`config.mk`:
```
export PLATFORM = asap7
export DESIGN_NAME = mem_dp_param
export DESIGN_NICKNAME = d
export VERILOG_FILES = /design/src/rtl/mem_dp_pkg.sv /design/src/rtl/mem_rd_pipe.sv /design/src/rtl/mem_dp_param.sv
export SDC_FILE = /design/constraint.sdc
export NUM_CORES = 1
export LEC_CHECK = 0
export BUFFER_PORTS_ARGS = -buffer_cell BUFx2_ASAP7_75t_R
export CELL_PAD_IN_SITES_DETAIL_PLACEMENT = 1
export CELL_PAD_IN_SITES_GLOBAL_PLACEMENT = 2
export CORE_MARGIN = 1
export CORE_UTILIZATION = 38
export CORNER = WC
export DETAILED_ROUTE_END_ITERATION = 10
export GPL_TIMING_DRIVEN = 0
export PLACE_DENSITY = 0.91
export SLEW_MARGIN = 30
export SYNTH_ARGS = -nofsm -noshare
export SYNTH_HDL_FRONTEND = slang
export SYNTH_SLANG_ARGS = --single-unit
```
`constraint.sdc`:
```
# times in ps, capacitances in fF
create_clock -name clk -period 450 [get_ports clk]
set_clock_uncertainty 5 [all_clocks]
set_input_delay 90 -clock clk [delete_from_list [all_inputs] [get_ports clk]]
set_output_delay 90 -clock clk [all_outputs]
set_load 2 [all_outputs]
```
`src/rtl/mem_dp_pkg.sv`:
```
// mem_dp_pkg: shared state type, latency limits and default sizes for mem_dp_param
package mem_dp_pkg;
  typedef enum logic {INIT, READY} state_t;
  localparam int RD_LAT_MIN = 1;
  localparam int RD_LAT_MAX = 2;
  localparam int DATA_W_DEF = 8;
  localparam int DEPTH_DEF  = 32;
endpackage

```
`src/rtl/mem_rd_pipe.sv`:
```
// mem_rd_pipe: RD_LAT-stage read data/valid delay line; data holds between valid pulses
module mem_rd_pipe #(
  parameter int DATA_W = 8,
  parameter int RD_LAT = 1
) (
  input  logic              clk,
  input  logic              rst_n,
  input  logic              i_valid,
  input  logic [DATA_W-1:0] i_data,
  output logic              o_valid,
  output logic [DATA_W-1:0] o_data
);
  logic [RD_LAT-1:0] r_vld;
  logic [DATA_W-1:0] r_dat [RD_LAT];
  always_ff @(posedge clk or negedge rst_n)
    if (!rst_n) begin
      r_vld <= '0;
      for (int k = 0; k < RD_LAT; k++) r_dat[k] <= '0;
    end else begin
      r_vld[0] <= i_valid;
      if (i_valid) r_dat[0] <= i_data;
      for (int k = 1; k < RD_LAT; k++) begin
        r_vld[k] <= r_vld[k-1];
        if (r_vld[k-1]) r_dat[k] <= r_dat[k-1];
      end
    end
  assign o_valid = r_vld[RD_LAT-1];
  assign o_data  = r_dat[RD_LAT-1];
endmodule

```
`src/rtl/mem_dp_param.sv`:
```
// mem_dp_param: dual-port RAM with init clear, collision/err flags and pipelined reads.
// Define MEM_WR_BYPASS_EN to forward same-cycle write data to a same-address read.
module mem_dp_param
  import mem_dp_pkg::*;
#(
  parameter int DATA_W = DATA_W_DEF,
  parameter int DEPTH  = DEPTH_DEF,
  parameter int RD_LAT = RD_LAT_MIN,
  localparam int ADDR_W = $clog2(DEPTH)
) (
  input  logic              clk,
  input  logic              rst_n,
  input  logic              p0_read,
  input  logic              p0_write,
  input  logic [ADDR_W-1:0] p0_addr,
  input  logic [DATA_W-1:0] p0_data_in,
  output logic [DATA_W-1:0] p0_data_out,
  output logic              p0_valid,
  input  logic              p1_read,
  input  logic              p1_write,
  input  logic [ADDR_W-1:0] p1_addr,
  input  logic [DATA_W-1:0] p1_data_in,
  output logic [DATA_W-1:0] p1_data_out,
  output logic              p1_valid,
  output logic              busy,
  output logic              collision,
  output logic              err
);
  state_t            r_state, w_state_nx;
  logic [ADDR_W-1:0] r_init_cnt;
  logic [DATA_W-1:0] r_mem [DEPTH];
  logic              r_collision, r_err;
  logic              w_ready, w_wr0, w_wr1, w_rd0, w_rd1, w_coll, w_bad;
  logic [DATA_W-1:0] w_rdata0, w_rdata1;
  assign w_ready = r_state == READY;
  assign w_wr0   = w_ready && p0_write && !p0_read;
  assign w_wr1   = w_ready && p1_write && !p1_read;
  assign w_rd0   = w_ready && p0_read && !p0_write;
  assign w_rd1   = w_ready && p1_read && !p1_write;
  assign w_coll  = w_wr0 && w_wr1 && p0_addr == p1_addr;
  assign w_bad   = w_ready && ((p0_read && p0_write) || (p1_read && p1_write));
  always_comb w_state_nx = (r_state == INIT && r_init_cnt == ADDR_W'(DEPTH - 1)) ? READY : r_state;
  always_ff @(posedge clk or negedge rst_n)
    if (!rst_n) begin
      r_state     <= INIT;
      r_init_cnt  <= '0;
      r_collision <= 1'b0;
      r_err       <= 1'b0;
    end else begin
      r_state     <= w_state_nx;
      if (r_state == INIT) r_init_cnt <= r_init_cnt + 1'b1;
      r_collision <= w_coll;
      r_err       <= r_err | w_bad;
    end
  // port 0 is written last so it wins a same-address collision
  always_ff @(posedge clk)
    if (r_state == INIT) r_mem[r_init_cnt] <= '0;
    else begin
      if (w_wr1) r_mem[p1_addr] <= p1_data_in;
      if (w_wr0) r_mem[p0_addr] <= p0_data_in;
    end
`ifdef MEM_WR_BYPASS_EN
  assign w_rdata0 = (w_wr1 && p1_addr == p0_addr) ? p1_data_in : r_mem[p0_addr];
  assign w_rdata1 = (w_wr0 && p0_addr == p1_addr) ? p0_data_in : r_mem[p1_addr];
`else
  assign w_rdata0 = r_mem[p0_addr];
  assign w_rdata1 = r_mem[p1_addr];
`endif
  mem_rd_pipe #(.DATA_W(DATA_W), .RD_LAT(RD_LAT)) u_pipe0 (
    .clk(clk), .rst_n(rst_n), .i_valid(w_rd0), .i_data(w_rdata0),
    .o_valid(p0_valid), .o_data(p0_data_out)
  );
  mem_rd_pipe #(.DATA_W(DATA_W), .RD_LAT(RD_LAT)) u_pipe1 (
    .clk(clk), .rst_n(rst_n), .i_valid(w_rd1), .i_data(w_rdata1),
    .o_valid(p1_valid), .o_data(p1_data_out)
  );
  assign busy      = r_state == INIT;
  assign collision = r_collision;
  assign err       = r_err;
endmodule

```
==> run_results.csv, run 1 <==
group,metric,value,unit
critical_path,crit_buf_inv,3,
pwr,p_sw_share,30.2,%
floorplanning,die_width,28.9,um
floorplanning,initial_core_util,38.3,%
detailed_routing,drt_iter0_markers,1036,
pwr,p_seq_share,43.0,%
sta,fin_crit_sh,118,%
floorplanning,rows,99,
detailed_routing,vias,27000,
sta,period_needed,533,ps
logic_synthesis,synthTopCellsByArea,"DFFHQNx1, AO221x1, OA21x2, OA211x2, NAND2x1",
global_route,grt_max_degree,25,
sta,hold_viol_final,0,
pwr,power.total,0.00165,W
logic_synthesis,synth-async-reset-ratio,9.22,%
critical_path,r2r_end,"r_mem[3][2]",
placed_design,hpwl,9.25,mm
hold_path,hold_path_startpoint,"p0_data_in[2]",
logic_synthesis,synth.avg_cell_area,0.122,um^2
layout,multi_input_area,169,um^2
logic_synthesis,synth_area,275,um^2
sta,maxSlewViolCount,0,
logic_synthesis,synth_most_common_cell,"OA21x2",
global_route,overflow,0,
cts,cts_tree,"done",
cts,cts_sinks,282,
critical_path,crit_path_end_kind,"flop",
pwr,p_int,0.00115,W
logic_synthesis,synth_warnings,1,
layout,nNetsFinal,2423,
critical_path,reg2regPathDepth,8,
layout,n_fill_cell,4505,
placed_design,port_buffers,47,
pwr,powerDensity,5310,mW/mm^2
layout,drive_gt1_share,44.1,%
cts,clock_path_buffers,3,
global_route,grt_usage,17.1,%
hold_path,hold_path_class,"input pin to flop",
sta,setup_viol,261,
run,drv_cap,0,
hold_path,hold_depth,3,
logic_synthesis,ys_seq_elements,282,
pwr,power.leakage,4060,nW
logic_synthesis,synthCells,2251,
critical_path,worstPathRequired,553,ps
pwr,p_switching,0.000498,W
cts,worstSkewPairLatency,137,ps
floorplanning,die_area,835,um^2
pwr,clkPwrFrac,31.6,%
detailed_routing,first_pass_iters,5,
cts,clk_pin_slew,25,ps
cts,cts_root_buffer,"BUFx8",
critical_path,crit_fanout,8,
critical_path,critical_path.cell_chain,"BUFx3 > BUFx6f > OA31x2 > OR4x2 > BUFx12f > NOR2x2 > AO221x1 > OA21x2",
sta,fmaxAchievable,1880,MHz
critical_path,r2r_setup_slack,-83,ps
critical_path,critPathTopFamily,"simple AND/OR/NAND/NOR gates",
detailed_routing,ant_nets,0,
logic_synthesis,yosysSeqAreaShare,30.7,%
critical_path,r2r_start,"r_state",
critical_path,crit_arrival,636,ps
outcome,run_status,"complete, but fails checks",
critical_path,crit_type,"flop to flop",
cts,htree_levels,1,
global_route,grt_pass1_vias,22400,
sta,relSlewSlack,47.5,%
floorplanning,fp.dieH,28.9,um
layout,syn_to_final_growth,12.9,%
pwr,power.share.combinational,25.4,%
logic_synthesis,synth_flop_cell,"DFFHQNx1",
sta,worst_slack,-82.8,ps
sta,grt_setup_unrepaired,"true",
hold_path,holdPathEnd,"r_mem[27][2]",
logic_synthesis,yosys.cell_types.count,42,
sta,tightest_slew,168,ps
logic_synthesis,synth.top_cell.area_share,27.1,%
sta,holdWs,6.21,ps
pwr,irDropWorstVdd,4.09,mV
detailed_routing,wl,12.5,mm
floorplanning,core-area,717,um^2
critical_path,cp-start-kind,"flop",
cts,cts_buffers,19,
floorplanning,boundaryPins,53,
logic_synthesis,synthTopCellsByCount,"OA21x2, NAND2x1, INVx1",
logic_synthesis,yosys.area.top_type,"DFFHQNx1",
detailed_routing,drc,0,
global_route,grt_pass1_wl,16.4,mm
layout,seqCellArea,84.5,um^2
outcome,violations,"setup timing",
layout,n_antenna_cell,0,
detailed_routing,vias_per_cell,10.2,
critical_path,cp_slowest_cell,"OR4x2",
detailed_routing,avgRoutedWirePerCell,4.70,um
critical_path,slowest_delay,101,ps
placed_design,routabilityCongestion,0.738,
-- final cells by class --
type,instances,area share (%)
Tap cell,248,2.33
Inverter,267,3.82
Multi-Input combinational cell,1507,54.4
Sequential cell,282,27.2
Buffer,181,5.67
Timing Repair Buffer,107,3.48
Tie cell,26,0.366
Clock buffer,29,2.45
Clock inverter,5,0.258
-- worst reg2reg max path: cells and delay by family (launching register included) --
family	cells	stage delay, ps
flip-flops	1	96
AO/OA/AOI/OAI	3	140
buffers and inverters	3	121
AND/OR/NAND/NOR	2	144
-- cells by family after synthesis --
logic type             count (synthesis)  share of synthesized area [%]
AO/OA/AOI/OAI                        912                           39.6
buffers and inverters                463                           9.76
other                                  1                         0.0159
XOR/XNOR                              10                          0.583
AND/OR/NAND/NOR                      583                           19.4
flip-flops                           282                           30.7
-- flip-flops by register name, indices dropped and copies added (netlist names) --
signal	cells
collision	1
r_state	1
u_pipe0.o_valid	1
r_init_cnt	5
r_mem	256
u_pipe1.o_valid	1
u_pipe0.o_data	8
u_pipe1.o_data	8
err	1
-- worst max path at each step --
stage / from / to / slack, ps / depth (start not counted)
final: r_state / r_mem[3][2] / -83 / 8
after floorplan: r_state / r_mem[24][7] / -74 / 7
after CTS: r_state / r_mem[17][3] / -70 / 8
after global routing: r_state / r_mem[3][3] / -90 / 8
after global placement: r_state / r_mem[24][7] / -187 / 7
after detailed placement: r_state / r_mem[20][5] / -162 / 7
-- per-stage QoR --
| step | worst slack (ps) | instances | TNS (ps) | util, % | instance area (um^2) |
|---|---|---|---|---|---|
| floorplan | -73.6 | 2276 | -12749 | - | 280 |
| global placement | -187 | 2571 | -35745 | 40.6 | 291 |
| detailed placement | -162 | 2576 | -34930 | 40.6 | 291 |
| CTS | -70.3 | 2655 | -14328 | 43.1 | 309 |
| global route | -90.2 | 2652 | -19256 | 43.3 | 310 |
| finish | -82.8 | 2652 | -17028 | 43.3 | 310 |
-- routing by layer --
metal,routed length (um),GRT usage [%],vias to the layer above,part of all wire [%]
M1,-,-,8439,-
M2,3640,35.6,14600,29
M3,5360,31.4,3345,43
M4,2430,8.97,598,20
M5,929,8.02,58,7.4
M6,59,0.318,16,0.47
M7,52,0.609,-,0.42
-- cell usage in the layout (no fill, tap or decap), drive strengths merged, types with 47 or more instances in the layout --
master | synthesis | routed
NAND2 | 275 | 276
OA21 | 291 | 291
OR4 | 60 | 60
OR2 | 47 | 47
AO21 | 95 | 95
INV | 267 | 271
AO221 | 226 | 226
DFFHQN | 256 | 256
BUF | 196 | 317
OA211 | 213 | 213
NOR2 | 88 | 88
-- power by group through the flow --
stage / Combinational (W) / Sequential, W / Clock (W)
final: 0.000419 / 0.000710 / 0.000521
after CTS: 0.000403 / 0.000709 / 0.000513
after floorplan: 0.000309 / 0.000718 / 0
after detailed placement: 0.000393 / 0.000727 / 0
after global placement: 0.000388 / 0.000726 / 0
after global routing: 0.000425 / 0.000712 / 0.000532
-- what timing repair did --
| action | 4_1_cts | 5_1_grt |
|---|---|---|
| hold buffers | 3 | 0 |
| resized for setup | 133 | 37 |
| endpoints found under the setup margin | 274 | 272 |
| hold endpoints to repair | 26 | 0 |
| setup buffers | 32 | 3 |
| pin swaps | 89 | 74 |
| gates cloned | 17 | 3 |
Note: power is estimated with default switching activity, not from simulation.
==> run 2: changes to the inputs <==
Settings changed: ABC_AREA set to 1, CORE_UTILIZATION 38 to 37, GPL_TIMING_DRIVEN 0 to unset.
==> run 2 against run 1 <==
Effect of this change: sequential power is 14% lower; critical path depth is 4 higher; non-clock buffer count is 128 higher; largest cell class unchanged; sequential share of layout area is 5.4 points lower; worst setup slack worse by 9.6 ps; hold slack better by 5.4 ps; fmax is 1.8% lower; utilization is 0.52 points higher; die area is 21% higher; the run still ends with setup timing unresolved; cell count is 35% higher; largest power group unchanged.
==> run_results.csv, run 2 <==
group,metric,value,unit
outcome,run_status,"complete, but fails checks",
outcome,violations,"setup timing",
logic_synthesis,synth.avg_cell_area,0.109,um^2
placed_design,hpwl,7.88,mm
detailed_routing,first_pass_iters,4,
pwr,p_switching,0.000433,W
critical_path,critical_path.cell_chain,"BUFx3 > NOR2x2 > NAND2x2 > BUFx6f > OAI21x1 > BUFx6f > NAND3x2 > BUFx3 > OAI21x1 > BUFx6f > NAND2x1 > NAND2x1",
critical_path,reg2regPathDepth,12,
logic_synthesis,ys_seq_elements,282,
cts,cts_tree,"done",
detailed_routing,m2_length,3.78,mm
logic_synthesis,yosys.cell_types.count,33,
layout,largest_reg_flops,256,
cts,clk_pin_slew,23,ps
pwr,p_int,0.00101,W
layout,utilization,43.8,%
logic_synthesis,synth_most_common_cell,"NAND2x1",
cts,cts_sinks,282,
sta,maxSlewViolCount,0,
detailed_routing,vias_per_cell,7.63,
sta,relSlewSlack,36.3,%
pwr,power.leakage,5220,nW
sta,setup_viol,257,
critical_path,crit_path_end_kind,"flop",
layout,final_cell_mix,"NAND2x1, NOR2x1, AO21x1",
critical_path,cp.depth,12,
sta,hold_viol_final,0,
critical_path,r2r_start,"r_state",
sta,grt_setup_unrepaired,"true",
logic_synthesis,yosysSeqAreaShare,25.7,%
detailed_routing,drt_iter0_markers,421,
logic_synthesis,synth_area,329,um^2
global_route,overflow,0,
critical_path,cp-start-kind,"flop",
run,drv_cap,0,
sta,fmaxAchievable,1840,MHz
critical_path,crit_arrival,641,ps
layout,n_fill_cell,5856,
global_route,grt_pass1_wl,15.0,mm
critical_path,crit_fanout,8,
pwr,power.share.combinational,21.9,%
critical_path,crit_top_cell,"BUFx6f",
detailed_routing,vias,27300,
cts,clock_path_buffers,3,
pwr,irDropWorstVdd,2.10,mV
floorplanning,core-area,884,um^2
sta,fin_crit_sh,121,%
global_route,grt_pass1_vias,23900,
logic_synthesis,synthCells,3008,
detailed_routing,drc,0,
sta,tightest_slew,204,ps
global_route,grt_max_degree,33,
pwr,p_seq_share,42.3,%
sta,worst_slack,-92.4,ps
critical_path,startpoint,"r_state",
floorplanning,initial_core_util,37.2,%
pwr,powerDensity,3750,mW/mm^2
detailed_routing,route.m3.wl,5.32,mm
detailed_routing,avgRoutedWirePerCell,2.98,um
cts,htree_levels,1,
critical_path,critPathTopFamily,"buffers and inverters",
logic_synthesis,synth_flop_cell,"DFFHQNx1",
detailed_routing,wl_m4,1.34,mm
cts,worstSkewPairLatency,132,ps
global_route,grt_usage,12.4,%
critical_path,slowest_delay,117,ps
logic_synthesis,synthTopCellsByCount,"NAND2x1, NOR2x1, AO21x1",
logic_synthesis,synth-async-reset-ratio,9.22,%
cts,cts_root_buffer,"BUFx8",
cts,cts_buffers,19,
floorplanning,die_area,0.00101,mm^2
layout,top_register,"r_mem",
layout,drive_gt1_share,21.1,%
pwr,clkPwrFrac,35.7,%
detailed_routing,wl,10.7,mm
logic_synthesis,synthTopCellsByArea,"NAND2x1, DFFHQNx1, NOR2x1, AO21x1, OAI21x1",
layout,syn_to_final_growth,17.7,%
layout,nNetsFinal,3324,
critical_path,crit_buf_inv,5,
floorplanning,fp.dieH,31.8,um
pwr,power.total,0.00145,W
critical_path,worstPathRequired,548,ps
logic_synthesis,yosys.area.top_type,"NAND2x1",
hold_path,hold_path_class,"input pin to async pin",
floorplanning,boundaryPins,53,
floorplanning,rows,110,
logic_synthesis,synth_warnings,1,
pwr,p_sw_share,29.9,%
placed_design,port_buffers,52,
critical_path,crit_type,"flop to flop",
placed_design,routabilityCongestion,0.632,
layout,final_common_cell,"NAND2x1",
sta,period_needed,542,ps
floorplanning,die_width,31.8,um
detailed_routing,ant_nets,0,
layout,n_antenna_cell,0,
logic_synthesis,synth.top_cell.area_share,24.2,%
critical_path,cp_slowest_cell,"DFFASRHQNx1",
## run 2: changes by cell type after synthesis, moves of 48 or more
cell | before | now
NAND2x1 | 267 | 909
NOR2x1 | 80 | 386
OR4x1 | 59 | 0
OA211x2 | 213 | 0
AO21x1 | 95 | 345
AOI21x1 | 17 | 90
OAI21x1 | 1 | 174
INVx1 | 263 | 332
AOI22x1 | 0 | 48
AO221x1 | 226 | 1
OAI22x1 | 14 | 80
OA21x2 | 291 | 47
## run 2: power groups by stage
stage	clock network, W	logic (W)	registers, W
6_report	0.000518	0.000318	0.000614
5_1_grt	0.000536	0.000328	0.000614
4_1_cts	0.000519	0.000308	0.000614
3_5_place_dp	0	0.000300	0.000632
3_3_place_gp	0	0.000297	0.000632
2_1_floorplan	0	0.000216	0.000631
## run 2: per-stage QoR
stage | cell area (um^2) | setup TNS, ps | setup slack, ps | hold slack (ps) | instances
floorplan | 330 | -28595 | -112 | 56.8 | 3033
global placement | 367 | -17990 | -79.8 | 98.5 | 3525
detailed placement | 367 | -19858 | -88.1 | 99.2 | 3525
CTS | 381 | -18483 | -84.8 | 4.51 | 3567
global route | 387 | -23328 | -103 | 11.0 | 3578
finish | 387 | -21079 | -92.4 | 11.6 | 3578
## run 2: final timing paths
path                                      to  slack, ps
min in group clk             u_pipe1.o_valid         17
max reg2reg                     r_mem[12][4]        -92
max in group asynchronous  u_pipe1.o_data[1]        371
min                                collision         12
max                             r_mem[12][4]        -92
min reg2reg                              err         99
## run 2: worst reg2reg max path: cells and delay by family (launching register included)
family                 cells  stage delay [ps]
buffers and inverters      5              206
flip-flops                 1              117
AO/OA/AOI/OAI              2               66
AND/OR/NAND/NOR            5              120
## run 2: per-layer routing
layer  global-route usage [%]  share of wire [%]  up-vias
M1                          -                  -    10000
M2                       29.5                 36    15400
M3                       26.3                 50     1727
M4                       2.71                 13      137
M5                       1.48                1.9        2
M6                          0                  0        2
M7                      0.116               0.10        -
## run 2: logic make-up after synthesis
kind of cell / after synthesis / synth area share [%]
AO/OA/AOI/OAI: 801 / 26.6
XOR/XNOR: 10 / 0.488
buffers and inverters: 520 / 8.73
flip-flops: 282 / 25.7
other: 1 / 0.0133
AND/OR/NAND/NOR: 1394 / 38.5
## run 2: layout make-up
cell class / count / area [um^2] / share of cell area [%]
multi-input combinational: 2205 / 224 / 57.9
sequential: 282 / 84.5 / 21.8
timing repair buffer: 416 / 45.7 / 11.8
inverter: 342 / 15.3 / 3.96
tap: 276 / 8.05 / 2.08
clock buffer: 30 / 7.98 / 2.06
tie: 26 / 1.14 / 0.294
clock inverter: 1 / 0.117 / 0.0301
## run 2: timing repair
action,in CTS,in global routing
pin swaps,17,52
setup endpoints to repair,256,256
hold buffers,1,0
setup buffers,10,11
gates resized for setup,80,84
endpoints found under the hold margin,26,0
==> run 3: changes to the inputs <==
Settings changed: PLACE_DENSITY 0.91 to 0.82.
==> run 3 against run 2 <==
Effect of this change: the flow still finishes with violations (setup timing); sequential power is essentially flat; cell count grew 0.89%; utilization grew 0.85 points; sequential share of layout area shrank 0.42 points; global-route usage grew 0.87 points; count of clock-buffer cells in the layout shrank 2; cell area grew 1.9%; combinational power grew 4%; via count grew 1.4%; total power shrank 0.99%; routed wire length grew 6.7%; critical path type unchanged; critical endpoint is now r_mem[13][2]; largest cell class unchanged.
==> run_results.csv, run 3 (same netlist as run 2, synthesis figures left out) <==
group,metric,value,unit
sta,period_needed,513,ps
global_route,grt_pass1_vias,25100,
sta,grt_setup_unrepaired,"true",
floorplanning,rows,110,
cts,cts_root_buffer,"BUFx8",
layout,nNetsFinal,3352,
detailed_routing,first_pass_iters,4,
sta,fmaxAchievable,1950,MHz
cts,cts_tree,"done",
layout,largest_reg_flops,256,
cts,worstSkewPairLatency,135,ps
sta,tightest_slew,183,ps
sta,worst_slack,-62.9,ps
cts,clock_path_buffers,3,
global_route,overflow,0,
critical_path,r2r_start,"r_state",
cts,htree_levels,1,
critical_path,crit_arrival,612,ps
floorplanning,boundaryPins,53,
detailed_routing,avgRoutedWirePerCell,3.15,um
floorplanning,die_width,31.8,um
placed_design,hpwl,8.60,mm
pwr,p_switching,0.000448,W
floorplanning,die_area,0.00101,mm^2
critical_path,crit_path_end_kind,"flop",
cts,cts_sinks,282,
placed_design,routabilityCongestion,0.633,
pwr,p_sw_share,31.2,%
placed_design,port_buffers,52,
global_route,grt_max_degree,33,
layout,syn_to_final_growth,20.0,%
detailed_routing,vias_per_cell,7.67,
pwr,irDropWorstVdd,2.48,mV
critical_path,cp_slowest_cell,"DFFASRHQNx1",
detailed_routing,ant_nets,0,
outcome,violations,"setup timing",
critical_path,worstPathRequired,550,ps
critical_path,critical_path.cell_chain,"BUFx6f > INVx4 > NAND2x2 > NOR2x2 > BUFx6f > NOR2x1 > OAI21x1 > NOR2x2 > BUFx6f > AOI21x1 > BUFx6f > NAND2x1 > NAND2x1",
cts,clk_pin_slew,22,ps
sta,hold_viol_final,0,
detailed_routing,drt_iter0_markers,366,
floorplanning,initial_core_util,37.2,%
critical_path,r2r_setup_slack,-63,ps
detailed_routing,vias,27700,
run,drv_cap,0,
floorplanning,fp.dieH,31.8,um
critical_path,crit_type,"flop to flop",
pwr,p_int,0.000982,W
critical_path,cp-start-kind,"flop",
sta,fin_crit_sh,114,%
placed_design,placed_area,370,um^2
global_route,grt_pass1_wl,16.0,mm
pwr,power.leakage,5400,nW
detailed_routing,wl,11.4,mm
pwr,p_seq_share,42.8,%
sta,holdWs,14.2,ps
critical_path,reg2regPathDepth,13,
sta,maxSlewViolCount,0,
critical_path,r2r_end,"r_mem[13][2]",
critical_path,crit_top_cell,"BUFx6f",
global_route,grt_usage,13.3,%
layout,drive_gt1_share,23.5,%
sta,relSlewSlack,42.8,%
placed_design,place_inst,3550,
floorplanning,core-area,884,um^2
pwr,power.share.combinational,23.1,%
detailed_routing,drc,0,
layout,final_common_cell,"NAND2x1",
pwr,clkPwrFrac,34.2,%
layout,design_area,395,um^2
layout,final_cell_mix,"NAND2x1, NOR2x1, AO21x1",
critical_path,slowest_delay,92,ps
critical_path,crit_fanout,8,
pwr,powerDensity,3640,mW/mm^2
hold_path,hold_path_class,"input pin to async pin",
critical_path,crit_buf_inv,5,
layout,utilization,44.6,%
layout,n_antenna_cell,0,
sta,setup_viol,256,
outcome,run_status,"complete, but fails checks",
layout,top_register,"r_mem",
layout,layout.cells.non_filler,3610,
critical_path,critPathTopFamily,"buffers and inverters",
cts,cts_buffers,20,
run 3: cell types whose count changed in the layout (fill, tap and decap cells not counted), sizes merged:
cell	before	now
BUF	446	471
INV	343	350
run 3: worst max-delay path by stage:
| stage | start | end | slack, ps | depth (start not counted) |
|---|---|---|---|---|
| after global placement | p1_write | r_mem[3][6] | -87 | 12 |
| after detailed placement | p1_write | r_mem[8][4] | -89 | 12 |
| final | r_state | r_mem[13][2] | -63 | 13 |
| after global routing | r_state | r_mem[26][7] | -73 | 13 |
| after floorplan | r_state | r_mem[30][0] | -112 | 10 |
| after CTS | r_state | r_mem[26][1] | -45 | 13 |
run 3: power groups by stage:
| stage | registers [W] | clock network [W] | logic (W) |
|---|---|---|---|
| floorplan | 0.000631 | 0 | 0.000216 |
| global placement | 0.000632 | 0 | 0.000302 |
| detailed placement | 0.000632 | 0 | 0.000307 |
| CTS | 0.000614 | 0.000491 | 0.000319 |
| global route | 0.000614 | 0.000509 | 0.000342 |
| finish | 0.000614 | 0.000490 | 0.000331 |
run 3: tightest hold or removal path: cells and delay by family:
kind | cells | cell delay (ps)
buf+inv | 4 | 98
run 3: timing repair:
action / 4_1_cts / 5_1_grt
gates resized for setup: 173 / 103
pin swaps: 21 / 37
endpoints found under the hold margin: 26 / 3
hold buffers: 1 / 2
cloned: 6 / 1
setup buffers: 4 / 9
endpoints found under the setup margin: 268 / 267
run 3: cell type report:
class,instances,area (um^2)
timing repair buffer,443,50.7
sequential,282,84.5
clock buffer,28,6.97
inverter,342,15.3
tap,276,8.05
tie,26,1.14
fill,5956,489
multi-input combinational,2205,227
clock inverter,8,0.583
run 3: metal layers:
metal | wire (um) | track usage (%) | vias to the layer above
M7 | 0 | 0 | -
M6 | 2 | 0 | 0
M5 | 188 | 1.61 | 2
M4 | 1340 | 3.56 | 133
M3 | 5750 | 28.6 | 1642
M2 | 4100 | 30.4 | 15800
M1 | - | - | 10100
run 3: per-stage QoR:
step | setup WS, ps | power (W) | setup TNS, ps
after CTS | -45.5 | 0.00142 | -9988
after floorplan | -112 | 0.000847 | -28595
after global routing | -72.9 | 0.00147 | -15999
final | -62.9 | 0.00144 | -13076
after global placement | -87.3 | 0.000934 | -19019
after detailed placement | -88.5 | 0.000940 | -19511
